--- config.mk ---
export PLATFORM = asap7
export DESIGN_NAME = pwm_capture
export DESIGN_NICKNAME = d
export VERILOG_FILES = /design/src/rtl/pwm_capture.sv
export SDC_FILE = /design/constraint.sdc
export NUM_CORES = 1
export LEC_CHECK = 0
export ABC_AREA = 0
export BUFFER_PORTS_ARGS = -buffer_cell BUFx2_ASAP7_75t_R
export CORE_MARGIN = 1
export CORE_UTILIZATION = 30
export CORNER = BC
export CTS_CLUSTER_SIZE = 16
export DETAILED_ROUTE_END_ITERATION = 12
export GPL_TIMING_DRIVEN = 0
export SYNTH_ARGS = -nofsm -noshare
export SYNTH_HDL_FRONTEND = slang
export SYNTH_SLANG_ARGS = --single-unit
--- constraint.sdc ---
# times in ps, capacitances in fF
create_clock -name clk_i -period 540 [get_ports clk_i]
set_input_delay 27 -clock clk_i [delete_from_list [all_inputs] [get_ports clk_i]]
set_output_delay 27 -clock clk_i [all_outputs]
set_load 2 [all_outputs]
--- src/rtl/pwm_capture.sv ---
// PWM capture: measures high time and period of pwm_i in prescaled ticks.
// Optional timeout detection is built when PWM_CAPTURE_TIMEOUT_EN is defined.
module pwm_capture #(
  parameter int CNT_W = 16
) (
  input  logic        clk_i,
  input  logic        rst_ni,
  input  logic        write,
  input  logic [7:0]  addr_i,
  input  logic [31:0] wdata_i,
  output logic [31:0] rdata_o,
  input  logic        pwm_i,
  output logic        irq_o
);

  localparam logic [2:0] IDLE    = 3'd0;
  localparam logic [2:0] ARM     = 3'd1;
  localparam logic [2:0] HIGH_PH = 3'd2;
  localparam logic [2:0] LOW_PH  = 3'd3;
  localparam logic [2:0] DONE    = 3'd4;

  logic             ctrl_en, ctrl_irq, ctrl_os;
  logic [CNT_W-1:0] prescale, psc_act, pcnt;
  logic             sync1, sync2, hist;
  logic             rise, fall, tick;
  logic [2:0]       state;
  logic [CNT_W-1:0] cnt, cnt_inc, shadow, high_q, period_q;
  logic             valid, overflow, tmo_flag;
  logic             wr_ctrl, wr_psc, wr_stat, dis_wr;
  logic             counting, ovf_evt, cap_evt, to_evt;
  logic             unused_wdata;

  assign wr_ctrl  = write && (addr_i == 8'h00);
  assign wr_psc   = write && (addr_i == 8'h04);
  assign wr_stat  = write && (addr_i == 8'h10);
  assign dis_wr   = wr_ctrl && !wdata_i[0];
  assign unused_wdata = ^wdata_i;

  assign rise     = sync2 && !hist;
  assign fall     = !sync2 && hist;
  assign tick     = (pcnt == psc_act);

  assign cnt_inc  = (tick && !(&cnt)) ? cnt + CNT_W'(1) : cnt;
  assign counting = (state == HIGH_PH) || (state == LOW_PH);
  assign ovf_evt  = counting && tick && (&cnt) && !dis_wr;
  assign cap_evt  = (state == LOW_PH) && rise && !dis_wr;

  always_ff @(posedge clk_i or negedge rst_ni) begin
    if (!rst_ni) begin
      sync1 <= 1'b0;
      sync2 <= 1'b0;
      hist  <= 1'b0;
    end else begin
      sync1 <= pwm_i;
      sync2 <= sync1;
      hist  <= sync2;
    end
  end

  // The active prescale value only changes at a tick, so mid-count writes wait their turn.
  always_ff @(posedge clk_i or negedge rst_ni) begin
    if (!rst_ni) begin
      pcnt    <= '0;
      psc_act <= '0;
    end else begin
      pcnt <= (rise || tick) ? '0 : pcnt + CNT_W'(1);
      if (tick) psc_act <= prescale;
    end
  end

`ifdef PWM_CAPTURE_TIMEOUT_EN
  logic [CNT_W-1:0] timeout_q, to_cnt;
  logic             to_active;

  assign to_active = (timeout_q != '0) && (counting || (state == ARM));
  assign to_evt    = to_active && !rise && !fall && tick &&
                     ((to_cnt + CNT_W'(1)) == timeout_q) && !dis_wr;

  always_ff @(posedge clk_i or negedge rst_ni) begin
    if (!rst_ni) begin
      to_cnt    <= '0;
      timeout_q <= '0;
      tmo_flag  <= 1'b0;
    end else begin
      if (write && (addr_i == 8'h14)) timeout_q <= wdata_i[CNT_W-1:0];
      tmo_flag <= to_evt || (tmo_flag && !(wr_stat && wdata_i[2]));
      if (!to_active || rise || fall || to_evt) to_cnt <= '0;
      else if (tick)                           to_cnt <= to_cnt + CNT_W'(1);
    end
  end
`else
  assign to_evt   = 1'b0;
  assign tmo_flag = 1'b0;
`endif

  always_ff @(posedge clk_i or negedge rst_ni) begin
    if (!rst_ni) begin
      state    <= IDLE;
      cnt      <= '0;
      shadow   <= '0;
      high_q   <= '0;
      period_q <= '0;
    end else if (dis_wr) begin
      state <= IDLE;
      cnt   <= '0;
    end else if (to_evt) begin
      state <= ARM;
      cnt   <= '0;
    end else begin
      case (state)
        IDLE: begin
          cnt <= '0;
          if (ctrl_en) state <= ARM;
        end
        ARM: begin
          if (rise) begin
            state <= HIGH_PH;
            cnt   <= '0;
          end
        end
        HIGH_PH: begin
          cnt <= cnt_inc;
          if (fall) begin
            shadow <= cnt_inc;
            state  <= LOW_PH;
          end
        end
        LOW_PH: begin
          if (rise) begin
            high_q   <= shadow;
            period_q <= cnt_inc;
            cnt      <= '0;
            state    <= ctrl_os ? DONE : HIGH_PH;
          end else begin
            cnt <= cnt_inc;
          end
        end
        DONE: begin
          if (!valid) state <= ARM;
        end
        default: state <= IDLE;
      endcase
    end
  end

  // Status bits are write-one-to-clear; a same-cycle set event wins.
  always_ff @(posedge clk_i or negedge rst_ni) begin
    if (!rst_ni) begin
      ctrl_en  <= 1'b0;
      ctrl_irq <= 1'b0;
      ctrl_os  <= 1'b0;
      prescale <= '0;
      valid    <= 1'b0;
      overflow <= 1'b0;
    end else begin
      if (wr_ctrl) begin
        ctrl_en  <= wdata_i[0];
        ctrl_irq <= wdata_i[1];
        ctrl_os  <= wdata_i[2];
      end
      if (wr_psc) prescale <= wdata_i[CNT_W-1:0];
      valid    <= cap_evt || (valid && !(wr_stat && wdata_i[0]));
      overflow <= ovf_evt || (overflow && !(wr_stat && wdata_i[1]));
    end
  end

  always_comb begin
    rdata_o = '0;
    case (addr_i)
      8'h00: rdata_o[2:0]       = {ctrl_os, ctrl_irq, ctrl_en};
      8'h04: rdata_o[CNT_W-1:0] = prescale;
      8'h08: rdata_o[CNT_W-1:0] = high_q;
      8'h0C: rdata_o[CNT_W-1:0] = period_q;
      8'h10: rdata_o[2:0]       = {tmo_flag, overflow, valid};
`ifdef PWM_CAPTURE_TIMEOUT_EN
      8'h14: rdata_o[CNT_W-1:0] = timeout_q;
`endif
      default: rdata_o = '0;
    endcase
  end

  assign irq_o = ctrl_irq && (valid || tmo_flag);

endmodule

--- asap7_excerpts/config.mk ---
# Some lines of asap7/config.mk
# A value set with ?= is a default, which the design's own settings replace.
export DONT_USE_CELLS          = *x1p*_ASAP7* *xp*_ASAP7*
export DONT_USE_CELLS          += SDF* ICG*
export IO_PLACER_H             ?= M4
export IO_PLACER_V             ?= M5
export MIN_ROUTING_LAYER       ?= M2
export MIN_CLK_ROUTING_LAYER   ?= M4
export MAX_ROUTING_LAYER       ?= M7
--- asap7_excerpts/tech.lef ---
# Some lines of asap7/lef/asap7_tech_1x_201209.lef
LAYER M1
  TYPE ROUTING ;
  DIRECTION VERTICAL ;
  PITCH 0.036 ;
  WIDTH 0.018 ;
END M1
LAYER M2
  TYPE ROUTING ;
  DIRECTION HORIZONTAL ;
  WIDTH 0.018 ;
  PITCH 0.045 0.036 ;
END M2
LAYER M3
  TYPE ROUTING ;
  DIRECTION VERTICAL ;
  PITCH 0.036 ;
  WIDTH 0.018 ;
END M3
LAYER M4
  TYPE ROUTING ;
  DIRECTION HORIZONTAL ;
  PITCH 0.048 ;
  WIDTH 0.024 ;
END M4
LAYER M5
  TYPE ROUTING ;
  DIRECTION VERTICAL ;
  PITCH 0.048 ;
  WIDTH 0.024 ;
END M5
LAYER M6
  TYPE ROUTING ;
  DIRECTION HORIZONTAL ;
  PITCH 0.064 ;
  WIDTH 0.032 ;
END M6
LAYER M7
  TYPE ROUTING ;
  DIRECTION VERTICAL ;
  PITCH 0.064 ;
  WIDTH 0.032 ;
  TYPE ROUTING ;
  DIRECTION VERTICAL ;
END M7
# Some lines of asap7/lef/asap7sc7p5t_28_R_1x_220121a.lef
SITE asap7sc7p5t
  CLASS CORE ;
  SIZE 0.054 BY 0.270 ;
END asap7sc7p5t
--- asap7_excerpts/setRC.tcl ---
# Some lines of asap7/setRC.tcl
# Resistance in kohm and capacitance in fF, per um of wire. Final timing uses extracted values instead.
set_layer_rc -layer M2 -resistance 4.62311E-02 -capacitance 1.84542E-01
set_layer_rc -layer M3 -resistance 3.63251E-02 -capacitance 1.53955E-01
set_layer_rc -layer M4 -resistance 2.03083E-02 -capacitance 1.89434E-01
set_layer_rc -layer M5 -resistance 1.93005E-02 -capacitance 1.71593E-01
set_layer_rc -layer M6 -resistance 1.18619E-02 -capacitance 1.76146E-01
set_layer_rc -layer M7 -resistance 1.25311E-02 -capacitance 1.47030E-01
set_wire_rc -signal -resistance 3.23151E-02 -capacitance 1.73323E-01
set_wire_rc -clock -resistance 5.13971E-02 -capacitance 1.44549E-01
--- asap7_excerpts/cells.lib ---
/* Excerpt of the cell library that the flow read, with its values unchanged. Cells: for some kinds
   of gate, the type with the most instances after synthesis of run 1. Some cells of the worst setup
   path after synthesis of run 1 are included. Delay tables are given for some arcs of that path,
   cut to the rows and columns near its slews and loads. Units and nominal conditions, the same in
   each file, are given once. Other cells, attributes and tables are omitted. */
/* asap7/lib/NLDM/asap7sc7p5t_OA_RVT_FF_nldm_211120.lib.gz */
library (asap7sc7p5t_OA_RVT_FF_nldm_211120) {
  delay_model : table_lookup;
  capacitive_load_unit (1,ff);
  leakage_power_unit : "1pW";
  time_unit : "1ps";
  voltage_unit : "1V";
  input_threshold_pct_fall : 50;
  input_threshold_pct_rise : 50;
  nom_temperature : 0;
  nom_voltage : 0.77;
  output_threshold_pct_fall : 50;
  output_threshold_pct_rise : 50;
  slew_lower_threshold_pct_fall : 10;
  slew_lower_threshold_pct_rise : 10;
  slew_upper_threshold_pct_fall : 90;
  slew_upper_threshold_pct_rise : 90;
  operating_conditions (PVT_0P77V_0C) {
    process : 1;
    temperature : 0;
    voltage : 0.77;
  }
  cell (OA21x2_ASAP7_75t_R) {
    area : 0.10206;
    leakage_power () {
      value : 118.393;
    }
    pin (Y) {
      direction : output;
      function : "(A1 * B) + (A2 * B)";
    }
    pin (A1) {
      direction : input;
      capacitance : 0.618357;
      rise_capacitance : 0.61012;
      fall_capacitance : 0.618357;
    }
    pin (A2) {
      direction : input;
      capacitance : 0.64849;
      rise_capacitance : 0.64849;
      fall_capacitance : 0.648421;
    }
    pin (B) {
      direction : input;
      capacitance : 0.636321;
      rise_capacitance : 0.636321;
      fall_capacitance : 0.629252;
    }
  }
}
/* asap7/lib/NLDM/asap7sc7p5t_SIMPLE_RVT_FF_nldm_211120.lib.gz */
library (asap7sc7p5t_SIMPLE_RVT_FF_nldm_250407) {
  lu_table_template (delay_template_7x7) {
    variable_1 : input_net_transition;
    variable_2 : total_output_net_capacitance;
  }
  cell (AND2x2_ASAP7_75t_R) {
    area : 0.08748;
    pin (Y) {
      direction : output;
      function : "(A * B)";
      timing () {
        related_pin : "B";
        timing_sense : positive_unate;
        timing_type : combinational;
        cell_rise (delay_template_7x7) {
          index_1 ("5, 10, 20");
          index_2 ("1.44, 2.88");
          values ( \
            "14.5526, 17.064", \
            "16.0074, 18.5079", \
            "18.674, 21.1732" \
          );
        }
      }
    }
    pin (A) {
      direction : input;
      capacitance : 0.565527;
      rise_capacitance : 0.565527;
      fall_capacitance : 0.554236;
    }
    pin (B) {
      direction : input;
      capacitance : 0.577011;
      rise_capacitance : 0.576139;
      fall_capacitance : 0.577011;
    }
  }
  cell (NAND2x1_ASAP7_75t_R) {
    area : 0.08748;
    cell_leakage_power : 73.0228;
    leakage_power () {
      value : 73.0228;
    }
    pin (Y) {
      direction : output;
      function : "(!A) + (!B)";
    }
    pin (A) {
      direction : input;
      capacitance : 1.07898;
      rise_capacitance : 1.07898;
      fall_capacitance : 1.04531;
    }
    pin (B) {
      direction : input;
      capacitance : 1.08055;
      rise_capacitance : 1.07894;
      fall_capacitance : 1.08055;
    }
  }
  cell (OR3x1_ASAP7_75t_R) {
    area : 0.08748;
    pin (Y) {
      direction : output;
      function : "(A) + (B) + (C)";
      timing () {
        related_pin : "B";
        timing_sense : positive_unate;
        timing_type : combinational;
        cell_fall (delay_template_7x7) {
          index_1 ("20, 40, 80");
          index_2 ("2.88, 5.76, 11.52");
          values ( \
            "29.2927, 36.6892, 50.3726", \
            "33.0291, 40.5594, 54.3197", \
            "38.7115, 46.3394, 60.2711" \
          );
        }
      }
    }
    pin (A) {
      direction : input;
      capacitance : 0.653695;
      rise_capacitance : 0.653695;
      fall_capacitance : 0.652467;
    }
    pin (B) {
      direction : input;
      capacitance : 0.613187;
      rise_capacitance : 0.60146;
      fall_capacitance : 0.613187;
    }
    pin (C) {
      direction : input;
      capacitance : 0.646268;
      rise_capacitance : 0.633163;
      fall_capacitance : 0.646268;
    }
  }
  cell (OR4x1_ASAP7_75t_R) {
    area : 0.10206;
    pin (Y) {
      direction : output;
      function : "(A) + (B) + (C) + (D)";
      timing () {
        related_pin : "D";
        timing_sense : positive_unate;
        timing_type : combinational;
        cell_fall (delay_template_7x7) {
          index_1 ("20, 40");
          index_2 ("1.44, 2.88, 5.76");
          values ( \
            "30.6621, 35.3639, 43.2724", \
            "33.0999, 37.8695, 45.8455" \
          );
        }
      }
    }
    pin (A) {
      direction : input;
      capacitance : 0.65693;
      rise_capacitance : 0.65693;
      fall_capacitance : 0.65538;
    }
    pin (B) {
      direction : input;
      capacitance : 0.613645;
      rise_capacitance : 0.602144;
      fall_capacitance : 0.613645;
    }
    pin (C) {
      direction : input;
      capacitance : 0.612334;
      rise_capacitance : 0.599666;
      fall_capacitance : 0.612334;
    }
    pin (D) {
      direction : input;
      capacitance : 0.630443;
      rise_capacitance : 0.61667;
      fall_capacitance : 0.630443;
    }
  }
  cell (XOR2x2_ASAP7_75t_R) {
    area : 0.16038;
    pin (Y) {
      direction : output;
      function : "(A * !B) + (!A * B)";
      timing () {
        related_pin : "B";
        timing_sense : non_unate;
        timing_type : combinational;
        cell_rise (delay_template_7x7) {
          index_1 ("10, 20");
          index_2 ("1.44, 2.88, 5.76");
          values ( \
            "25.3921, 28.0178, 32.4869", \
            "28.3523, 30.9757, 35.4471" \
          );
        }
      }
    }
    pin (A) {
      direction : input;
      capacitance : 0.995826;
      rise_capacitance : 0.918719;
      fall_capacitance : 0.995826;
    }
    pin (B) {
      direction : input;
      capacitance : 1.08174;
      rise_capacitance : 1.08174;
      fall_capacitance : 1.0752;
    }
  }
}
/* asap7/lib/NLDM/asap7sc7p5t_SEQ_RVT_FF_nldm_220123.lib */
library (asap7sc7p5t_SEQ_RVT_FF_nldm_220123) {
  lu_table_template (delay_template_7x7) {
    variable_1 : input_net_transition;
    variable_2 : total_output_net_capacitance;
  }
  cell (DFFASRHQNx1_ASAP7_75t_R) {
    area : 0.37908;
    leakage_power () {
      value : 190.671;
    }
    pin (QN) {
      direction : output;
      function : "IQN";
      timing () {
        related_pin : "CLK";
        timing_sense : non_unate;
        timing_type : rising_edge;
        cell_fall (delay_template_7x7) {
          index_1 ("5, 10, 20");
          index_2 ("2.88, 5.76");
          values ( \
            "46.7566, 56.3899", \
            "48.2945, 57.9249", \
            "51.0991, 60.73" \
          );
        }
      }
    }
    pin (CLK) {
      direction : input;
      capacitance : 0.503152;
      rise_capacitance : 0.503152;
      fall_capacitance : 0.502958;
    }
    pin (D) {
      direction : input;
      capacitance : 0.623429;
      rise_capacitance : 0.623429;
      fall_capacitance : 0.620511;
    }
    pin (RESETN) {
      direction : input;
      capacitance : 0.802909;
      rise_capacitance : 0.802909;
      fall_capacitance : 0.800303;
    }
    pin (SETN) {
      direction : input;
      capacitance : 1.16446;
      rise_capacitance : 1.16211;
      fall_capacitance : 1.16446;
    }
    ff (IQN,IQNN) {
      clear : "!SETN";
      clocked_on : "CLK";
      next_state : "!D";
      preset : "!RESETN";
    }
  }
}
-- Cells and area after synthesis of run 1, for the excerpt's cell types
- cells by type (cell type ; number ; area of all instances (um^2)):
    DFFASRHQNx1 ; 123 ; 46.627
    NAND2x1 ; 73 ; 6.386
    OA21x2 ; 55 ; 5.613
    OR3x1 ; 26 ; 2.274
    OR4x1 ; 22 ; 2.245
    XOR2x2 ; 20 ; 3.208
    AND2x2 ; 15 ; 1.312
    other types (34) ; 353 ; 34.423
    all cells ; 687 ; 102.089

-- Cell delays on the worst setup path before layout of run 1
Ideal clock, no wire load.
- path type: reg2reg
- launch clock arrival: 0.0 ps
- arc by arc (cell type ; arc ; edge in and out ; slew at the input (ps) ; fanout ; output load (fF) ; arc delay (ps)):
    DFFASRHQNx1 ; CLK->QN ; rise->fall ; 0.0 ; 6 ; 5.16 ; 52.8
    OR4x1 ; D->Y ; fall->fall ; 37.6 ; 7 ; 5.28 ; 44.2
    OR3x1 ; B->Y ; fall->fall ; 32.3 ; 5 ; 3.53 ; 33.3
    OR4x1 ; D->Y ; fall->fall ; 22.4 ; 5 ; 4.03 ; 38.8
    OR4x1 ; D->Y ; fall->fall ; 26.4 ; 2 ; 1.71 ; 32.3
    XOR2x2 ; B->Y ; fall->rise ; 15.4 ; 1 ; 0.58 ; 25.4
    AND2x2 ; B->Y ; rise->rise ; 6.6 ; 1 ; 0.62 ; 13.6
- arrival time: 240.5 ps
- required time: 525.4 ps
- slack: 284.9 ps

==> metrics.txt, run 1 <==
H-tree depth 4; fin crit share 0.507; startpoint types flop; P&R area growth vs syn 21.9%; combinational group share of total power 0.278; Initial Utilization 0.302; share of total power in the clock network 0.340; clock skew 4.71 ps; worst hold-check path type input pin to flop; cell internal pwr 0.836 mW; most frequent cells in the layout BUFx2 (139), DFFASRHQNx1 (123), TIEHIx1 (123), NAND2x1 (73), OA21x2 (55); DRC 0; Slew Viols, Final 0; Final setup viols 0; Slew @ Worst Pin 134 ps; die area 418 sq um; setup tns final 0 ps; Avg Synthesized Cell Area 0.149 sq um; worst slack, placed 271 ps; asr flop ratio synth 1.00; Placeable Area 338 sq um; final layout net count 973; GRT Overall Usage 0.0658; commonest non-fill, non-tap cell in the layout BUFx2; Crit path required time 586 ps; Setup CP Type flop to flop; clock tree buffer depth 2; first-pass GRT wire length 3410 um; pwr/cell area 9810 nW/um^2; hold path depth 4; yosys warns 1; GRT Residual Overflow 0; NetSw 0.385 mW; CP max FO 10; Max-Slew Margin vs Limit 0.583; Tot Pwr 1.22 mW; DIE HEIGHT 20.4 um; critical path arrival 320 ps; FF+latch count, synth 123; MaxCap Viol Count 0; Vias/cell 6.74; # Post-CTS Setup Buffers 0; Antenna Nets Post-Route 0; cell depth of the worst flop-to-flop path 7; Cell Rows 68; total number of vias 7264; # hold bufs at CTS 41; Leak 66.4 nW; clk slew on worst S/H paths 11 ps; drt first pass iters 2; Root Driver BUFx4; GP Congestion 0.566; Crit. End Element flop; number of diodes 0; Worst-Skew Late Latency 63 ps; Syn Std Cell Area 102 sq um; cells after synthesis 687; I/O pin count 77; number of global-route vias before repair 6465; final hold violations 0; status complete, no violations; sequential power share 0.382; RSZ-0062 raised after global routing false; Routed WL per cell 2.07 um; TritonCTS Sinks 123; share of layout cells above drive strength 1 0.357; Sw Share 0.315; Die Width 20.4 um; max frequency 3.65 GHz; fill count 1617; Seq/Total Area, Yosys 0.457; Final WS setup 266 ps; CTS resizes 0; largest net degree at the start of global routing 60; total routed wirelength 2230 um; CTS tree done; Min Clock Period, post-route 274 ps; Worst VDD drop 0.00273 V; Netlist cell types 41; I/O Buffers 42; post-DP HPWL 1670 um; dominant synthesized flop cell DFFASRHQNx1; 1st-iter DRT viols 91; cts bufs inserted 17
[final timing paths]
check	slack, ps	start	end
worst max-delay path	266	pcnt[12]	cnt[11]
worst min-delay path	3	wdata_i[6]	prescale[6]
worst max register to register	266	pcnt[12]	cnt[11]
worst min register to register	31	sync1	sync2
max in group asynchronous	476	rst_ni	shadow[7]
min in group asynchronous	12	rst_ni	pcnt[13]
[routing by layer]
layer / vias to the layer above / wire (um) / global-route usage
M7: - / 0 / 0
M6: 0 / 0 / 0
M5: 0 / 62 / 0.0164
M4: 67 / 145 / 0.0182
M3: 327 / 1140 / 0.138
M2: 4164 / 880 / 0.148
M1: 2706 / - / -
[synthesized netlist by cell type, types with 19 or more instances]
library cell / count / area share
NOR2x1: 51 / 0.044
OA211x2: 27 / 0.031
NAND2x1: 73 / 0.063
INVx1: 42 / 0.018
AO21x1: 19 / 0.016
OR4x1: 22 / 0.022
OA21x2: 55 / 0.055
AND3x1: 44 / 0.038
DFFASRHQNx1: 123 / 0.46
XOR2x2: 20 / 0.031
AOI21x1: 25 / 0.029
BUFx2: 53 / 0.038
OR3x1: 26 / 0.022
[cell families (layout without fill, tap and decap cells)]
kind of cell              after synthesis  in the layout  synth area share
buffers and inverters                 100            218            0.0613
AOI/OAI and AO/OA                     176            176             0.211
xor gates and xnor gates               24             24            0.0377
other                                   2            139          0.000857
DFF                                   123            123             0.457
and+or+nand+nor                       262            262             0.233
[power by group through the flow]
stage | sequential, mW | clock (mW) | combinational (mW)
finish | 0.466 | 0.415 | 0.339
global route | 0.471 | 0.430 | 0.356
CTS | 0.466 | 0.419 | 0.339
detailed placement | 0.472 | 0 | 0.332
global placement | 0.475 | 0 | 0.328
floorplan | 0.463 | 0 | 0.289
[metrics by stage]
stage | hold slack, ps | area [sq um] | instances | util
2_1_floorplan | 10.1 | 108 | 824 | -
3_3_place_gp | 28.2 | 115 | 1002 | 0.340
3_5_place_dp | 28.1 | 116 | 1004 | 0.342
4_1_cts | 0.703 | 124 | 1077 | 0.368
5_1_grt | 0.0972 | 124 | 1078 | 0.368
6_report | 3.01 | 124 | 1078 | 0.368
[cell type report]
| class | count | area [sq um] | area share |
|---|---|---|---|
| repair buffers | 86 | 6.78 | 0.0545 |
| plain buffers | 58 | 4.42 | 0.0355 |
| inverters | 42 | 1.84 | 0.0148 |
| tie cells | 139 | 6.08 | 0.0489 |
| clock inverters | 3 | 0.219 | 0.00176 |
| multi-input cells | 462 | 49.1 | 0.395 |
| well taps | 136 | 3.97 | 0.0319 |
| clock buffers | 29 | 5.39 | 0.0434 |
| flip-flops and latches | 123 | 46.6 | 0.375 |
[state kept, by name, indices dropped and copies added (netlist names), 3 cells and up]
name and count:
psc_act 16, state 3, high_q 16, prescale 16
period_q 16, cnt 16, shadow 16, pcnt 16
[critical path, cell delays in order (launching register included)]
cell and delay, ps:
DFFASRHQNx1 57, XOR2x2 25, OR4x1 31, OR2x2 26, OR3x1 37, BUFx2 34
OR4x1 33, AOI22x1 11
Power figures use the tool's default switching activity.
==> inputs of run 2 (changes only) <==
clock period = 240 ps   (was 540 ps; I/O delays follow)
==> run 2 against run 1 <==
  * The flow now finishes with violations (negative setup slack)
  * Sequential power grew 120%
  * Register-to-register slack lost 270 ps
  * Worst setup slack lost 270 ps
  * First-iteration DRC count grew 38%
  * Critical endpoint is now pcnt[15]
  * Largest cell class unchanged
==> metrics.txt, run 2 (synthesized netlist as in run 1, its figures left out) <==
cell internal pwr 1.92 mW (was 0.836 mW); status finished with violations (was complete, no violations); startpoint types flop (unchanged); RSZ-0062 raised after global routing true (was false); Cell Rows 68 (unchanged); I/O Buffers 42 (unchanged); cts bufs inserted 17 (unchanged); cell depth of the worst setup path 7 (unchanged); reg2reg setup slack -6 ps (was 266 ps); critical path arrival 293 ps (was 320 ps); DRC 0 (unchanged); GRT Residual Overflow 0 (unchanged); clock tree buffer depth 2 (unchanged); first-pass GRT wire length 3580 um (was 3410 um); delay-heaviest family, CP simple AND/OR/NAND/NOR gates (unchanged); clock skew 5.97 ps (was 4.71 ps); Slew @ Worst Pin 89.9 ps (was 134 ps); GP Congestion 0.555 (was 0.566); CP bufs+invs 1 (unchanged); max frequency 4.06 GHz (was 3.65 GHz); worst hold start wdata_i[0] (was wdata_i[6]); pwr/cell area 21100 nW/um^2 (was 9810 nW/um^2); TritonCTS Sinks 123 (unchanged); Leak 78.3 nW (was 66.4 nW); number of global-route vias before repair 6948 (was 6465); Min Clock Period, post-route 246 ps (was 274 ps); CTS tree done (unchanged); cell depth of the worst flop-to-flop path 7 (unchanged); NetSw 0.876 mW (was 0.385 mW); total number of vias 7645 (was 7264); Placeable Area 338 sq um (unchanged); setup tns final -8.71 ps (was 0 ps); fill count 1616 (was 1617); cell repeated most along the worst path OR4x1 (unchanged); R2R Path End pcnt[15] (was cnt[11]); Final setup viols 2 (was 0); Worst-Skew Late Latency 65 ps (was 63 ps); number of diodes 0 (unchanged); drt first pass iters 4 (was 2); Routed WL per cell 1.99 um (was 2.07 um); Die Width 20.4 um (unchanged); Sw Share 0.313 (was 0.315); Worst VDD drop 0.00652 V (was 0.00273 V); fin crit share 1.03 (was 0.507); Vias/cell 6.57 (was 6.74); crit path from pcnt[4] (was pcnt[12]); DIE HEIGHT 20.4 um (unchanged); most frequent cells in the layout BUFx2 (164), DFFASRHQNx1 (123), TIEHIx1 (123), NAND2x1 (73), OA21x2 (55) (was BUFx2 (139), DFFASRHQNx1 (123), TIEHIx1 (123), NAND2x1 (73), OA21x2 (55)); failing checks negative setup slack; Root Driver BUFx4 (unchanged); final layout net count 1059 (was 973); P&R area growth vs syn 29.8% (was 21.9%); FF-to-FF Start pcnt[4] (was pcnt[12]); GRT Overall Usage 0.0686 (was 0.0658); Max-Slew Margin vs Limit 0.719 (was 0.583); cell area after layout 133 sq um (was 124 sq um); commonest non-fill, non-tap cell in the layout BUFx2 (unchanged); CP endpoint pcnt[15] (was cnt[11]); share of total power in the clock network 0.336 (was 0.340); I/O pin count 77 (unchanged); clk slew on worst S/H paths 12 ps (was 11 ps); CP max FO 4 (was 10); combinational group share of total power 0.291 (was 0.278); post-placement cell area 116 sq um (about the same); Crit. End Element flop (unchanged); worst hold-check path type input pin to flop (unchanged); H-tree depth 4 (unchanged); crit-path max cell delay 50 ps (was 57 ps); Final WS setup -6.14 ps (was 266 ps); total routed wirelength 2310 um (was 2230 um); MaxCap Viol Count 0 (unchanged); Slew Viols, Final 0 (unchanged); Initial Utilization 0.302 (unchanged); Setup CP Type flop to flop (unchanged); 1st-iter DRT viols 126 (was 91); sequential power share 0.373 (was 0.382); Crit path required time 287 ps (was 586 ps); largest net degree at the start of global routing 57 (was 60); Critical-path top delay cell DFFASRHQNx1 (unchanged); share of layout cells above drive strength 1 0.417 (was 0.357); ordered cell list for the critical path BUFx3, OR4x1, OR3x2, OR4x1, OR4x1, XOR2x2, AND2x2 (was XOR2x2, OR4x1, OR2x2, OR3x1, BUFx2, OR4x1, AOI22x1); final hold violations 0 (unchanged); post-DP HPWL 1670 um (about the same); Antenna Nets Post-Route 0 (unchanged); die area 418 sq um (unchanged)
run 2: changes by cell type in the layout (fill, tap and decap cells not counted), moves of 3 or more:
cell and delta:
BUFx3 +48, BUFx4f +3, BUFx6f +7, BUFx2 +25, NOR2x1 -3, NOR2x2 +3
run 2: power by group through the flow:
stage	Sequential, mW	Clock, mW	Combinational [mW]
floorplan	1.04	0	0.651
global placement	1.07	0	0.734
detailed placement	1.07	0	0.745
CTS	1.05	0.948	0.800
global route	1.06	0.975	0.853
finish	1.04	0.942	0.814
run 2: worst min-delay path, stage by stage:
cell	delay, ps
BUFx2	10
BUFx2	13
BUFx2	16
NOR2x1	18
AOI21x1	8
run 2: cell type report:
type                    instances  area [sq um]  area share
plain buffers                  56          4.68      0.0353
multi-input cells             462          49.4       0.372
tie cells                     139          6.08      0.0459
inverters                      42          1.84      0.0139
repair buffers                174          14.3       0.108
clock inverters                 3         0.219     0.00165
flip-flops and latches        123          46.6       0.352
clock buffers                  28          5.42      0.0409
well taps                     136          3.97      0.0299
run 2: layer usage:
metal / GRT usage / up-vias / wire length (um)
M7: 0 / - / 0
M5: 0.0168 / 0 / 64
M2: 0.154 / 4327 / 885
M6: 0 / 0 / 0
M3: 0.145 / 364 / 1210
M4: 0.0178 / 77 / 158
M1: - / 2877 / -
run 2: repair_timing:
item                                    CTS  global route
hold endpoints to repair                147             1
setup buffers                            30            23
endpoints found under the setup margin   57            54
resized for setup                        16            15
hold buffers                             76             1
pin swaps                                24            26
run 2: worst min-delay path by stage:
stage                        end  slack, ps  depth (start not counted)
floorplan                 cnt[0]         -5                          0
global placement           sync1         13                          1
detailed placement         sync1         13                          1
CTS                 prescale[15]        0.9                          5
global route        prescale[15]        0.1                          5
finish                  state[2]          2                          5
run 2: per-stage QoR:
step | std cells | hold slack (ps) | total power [mW] | util | setup slack (ps)
finish | 1163 | 1.76 | 2.80 | 0.392 | -6.14
floorplan | 824 | -4.90 | 1.69 | - | -8.74
CTS | 1141 | 0.929 | 2.79 | 0.385 | -7.01
global placement | 1002 | 13.1 | 1.80 | 0.341 | -23.5
global route | 1163 | 0.0999 | 2.88 | 0.392 | -9.63
detailed placement | 1004 | 13.1 | 1.81 | 0.343 | -23.2
==> inputs of run 3 (changes only) <==
GPL_TIMING_DRIVEN = unset   (was 0)
==> run 3 against run 2 <==
  * The run now ends clean
  * Final cell count shrank 3.0%
  * Utilization shrank 1.1 points
  * Fmax increased by 4.3%
  * Final area is 2.9% lower
  * Die area unchanged
  * Global-route usage is 0.53 points lower
  * Power decreased by 1.7%
  * Critical path depth unchanged
  * Clock power fell by 2.9%
  * Hold slack improved by 0.35 ps
  * Critical path type unchanged
  * Largest cell class unchanged
==> metrics.txt, run 3 (synthesized netlist as in run 1, its figures left out) <==
total routed wirelength 2140 um (was 2310 um); Final setup viols 0 (was 2); Root Driver BUFx4 (unchanged); clock skew 4.90 ps (was 5.97 ps); Placed Instances 1016 (was 1004); cell internal pwr 1.87 mW (was 1.92 mW); Max-Slew Margin vs Limit 0.619 (was 0.719); RSZ-0062 raised after global routing true (unchanged); GRT Residual Overflow 0 (unchanged); DIE HEIGHT 20.4 um (unchanged); post-DP HPWL 1570 um (was 1670 um); Worst-Skew Late Latency 64 ps (was 65 ps); cts bufs inserted 17 (unchanged); Slew @ Worst Pin 122 ps (was 89.9 ps); clock tree buffer depth 2 (unchanged); total number of vias 7286 (was 7645); CP max FO 12 (was 4); M4 wire len 124 um (was 158 um); Sw Share 0.321 (was 0.313); drt first pass iters 3 (was 4); Crit. End Element flop (unchanged); DRC 0 (unchanged); share of layout cells above drive strength 1 0.390 (was 0.417); Final WS setup 4.09 ps (was -6.14 ps); Slew Viols, Final 0 (unchanged); fin crit share 0.983 (was 1.03); I/O pin count 77 (unchanged); sequential power share 0.377 (was 0.373); MaxCap Viol Count 0 (unchanged); share of total power in the clock network 0.332 (was 0.336); M3 WL post-DR 1100 um (was 1210 um); fill count 1607 (was 1616); max frequency 4.24 GHz (was 4.06 GHz); Crit path required time 297 ps (was 287 ps); most frequent cells in the layout DFFASRHQNx1 (123), TIEHIx1 (123), BUFx2 (122), NAND2x1 (73), BUFx3 (69) (was BUFx2 (164), DFFASRHQNx1 (123), TIEHIx1 (123), NAND2x1 (73), OA21x2 (55)); final hold violations 0 (unchanged); number of global-route vias before repair 6715 (was 6948); Antenna Nets Post-Route 0 (unchanged); first-pass GRT wire length 3350 um (was 3580 um); P&R area growth vs syn 26.0% (was 29.8%); status complete, no violations (was finished with violations); I/O Buffers 44 (was 42); Initial Utilization 0.302 (unchanged); Die Width 20.4 um (unchanged); final layout net count 1024 (was 1059); number of diodes 0 (unchanged); reg2reg setup slack 4 ps (was -6 ps); NetSw 0.884 mW (was 0.876 mW); largest net degree at the start of global routing 38 (was 57); Cell Rows 68 (unchanged); Tot Pwr 2.75 mW (was 2.80 mW); Worst VDD drop 0.00859 V (was 0.00652 V); DRT M2 WL 850 um (was 885 um); Vias/cell 6.46 (was 6.57); startpoint types flop (unchanged); CTS tree done (unchanged); combinational group share of total power 0.290 (was 0.291); cell depth of the worst flop-to-flop path 7 (unchanged); area of the multi-input gates 49.1 sq um (was 49.4 sq um); Seq. cell area 46.6 sq um (unchanged); 1st-iter DRT viols 132 (was 126); R2R Path End cnt[10] (was pcnt[15]); fin cells 1128 (was 1163); GP Congestion 0.563 (was 0.555); worst hold-check path type input pin to asynchronous set/reset pin (was input pin to flop); pwr/cell area 21400 nW/um^2 (was 21100 nW/um^2); H-tree depth 4 (unchanged); Placeable Area 338 sq um (unchanged); Min Clock Period, post-route 236 ps (was 246 ps); clk slew on worst S/H paths 12 ps (about the same); GRT Overall Usage 0.0633 (was 0.0686); critical path arrival 293 ps (about the same); TritonCTS Sinks 123 (unchanged); die area 418 sq um (unchanged); Setup CP Type flop to flop (unchanged); FF-to-FF Start pcnt[11] (was pcnt[4]); Routed WL per cell 1.89 um (was 1.99 um); Leak 73.5 nW (was 78.3 nW); worst slack, placed 2.41 ps (was -23.2 ps)
## run 3: cell types whose count changed in the layout (fill, tap and decap cells not counted), sizes merged
cell  before  now
BUF      258  219
INV       45   49
## run 3: cell type report
cell class / instances / area share
well taps: 136 / 0.0308
tie cells: 139 / 0.0473
clock buffers: 24 / 0.0376
flip-flops and latches: 123 / 0.362
clock inverters: 7 / 0.00465
multi-input cells: 462 / 0.382
inverters: 42 / 0.0143
repair buffers: 195 / 0.121
## run 3: metrics by stage
stage / area [sq um] / TNS, ps / hold WS (ps) / utilization
finish: 129 / 0 / 2.11 / 0.381
floorplan: 108 / -9.88 / -4.90 / -
global placement: 117 / 0 / 13.3 / 0.347
global route: 129 / -0.357 / 0.728 / 0.381
detailed placement: 117 / 0 / 13.3 / 0.347
CTS: 128 / 0 / 0.359 / 0.380
## run 3: timing repair
action,CTS,global route
setup buffers,0,2
hold buffers,78,0
setup endpoints to repair,0,5
gates resized for setup,0,1
hold endpoints to repair,59,0
## run 3: power by group through the flow
stage,Clock [mW],Sequential (mW),Combinational [mW]
after floorplan,0,1.04,0.651
after global placement,0,1.05,0.768
after detailed placement,0,1.05,0.772
after CTS,0.928,1.04,0.801
after global routing,0.952,1.05,0.839
final,0.915,1.04,0.799
## run 3: how the worst max path moves through the flow
stage,cells after the start,endpoint,startpoint
2_1_floorplan,6,pcnt[15],pcnt[0]
3_3_place_gp,7,cnt[10],pcnt[8]
3_5_place_dp,7,cnt[10],pcnt[8]
4_1_cts,7,cnt[10],pcnt[8]
5_1_grt,7,shadow[13],pcnt[11]
6_report,7,cnt[10],pcnt[11]
## run 3: critical path, stage by stage (launching register included)
cell,delay (ps)
DFFASRHQNx1,49
XOR2x2,23
OR4x1,29
OR2x2,25
OR3x1,27
BUFx6f,18
OR3x1,30
AO221x1,24
## run 3: metal layers
metal | share of wire | up-vias | track usage
M7 | 0 | - | 0
M6 | 0 | 0 | 0
M5 | 0.030 | 0 | 0.0172
M4 | 0.058 | 69 | 0.0163
M3 | 0.51 | 280 | 0.132
M2 | 0.40 | 4130 | 0.143
M1 | - | 2807 | -
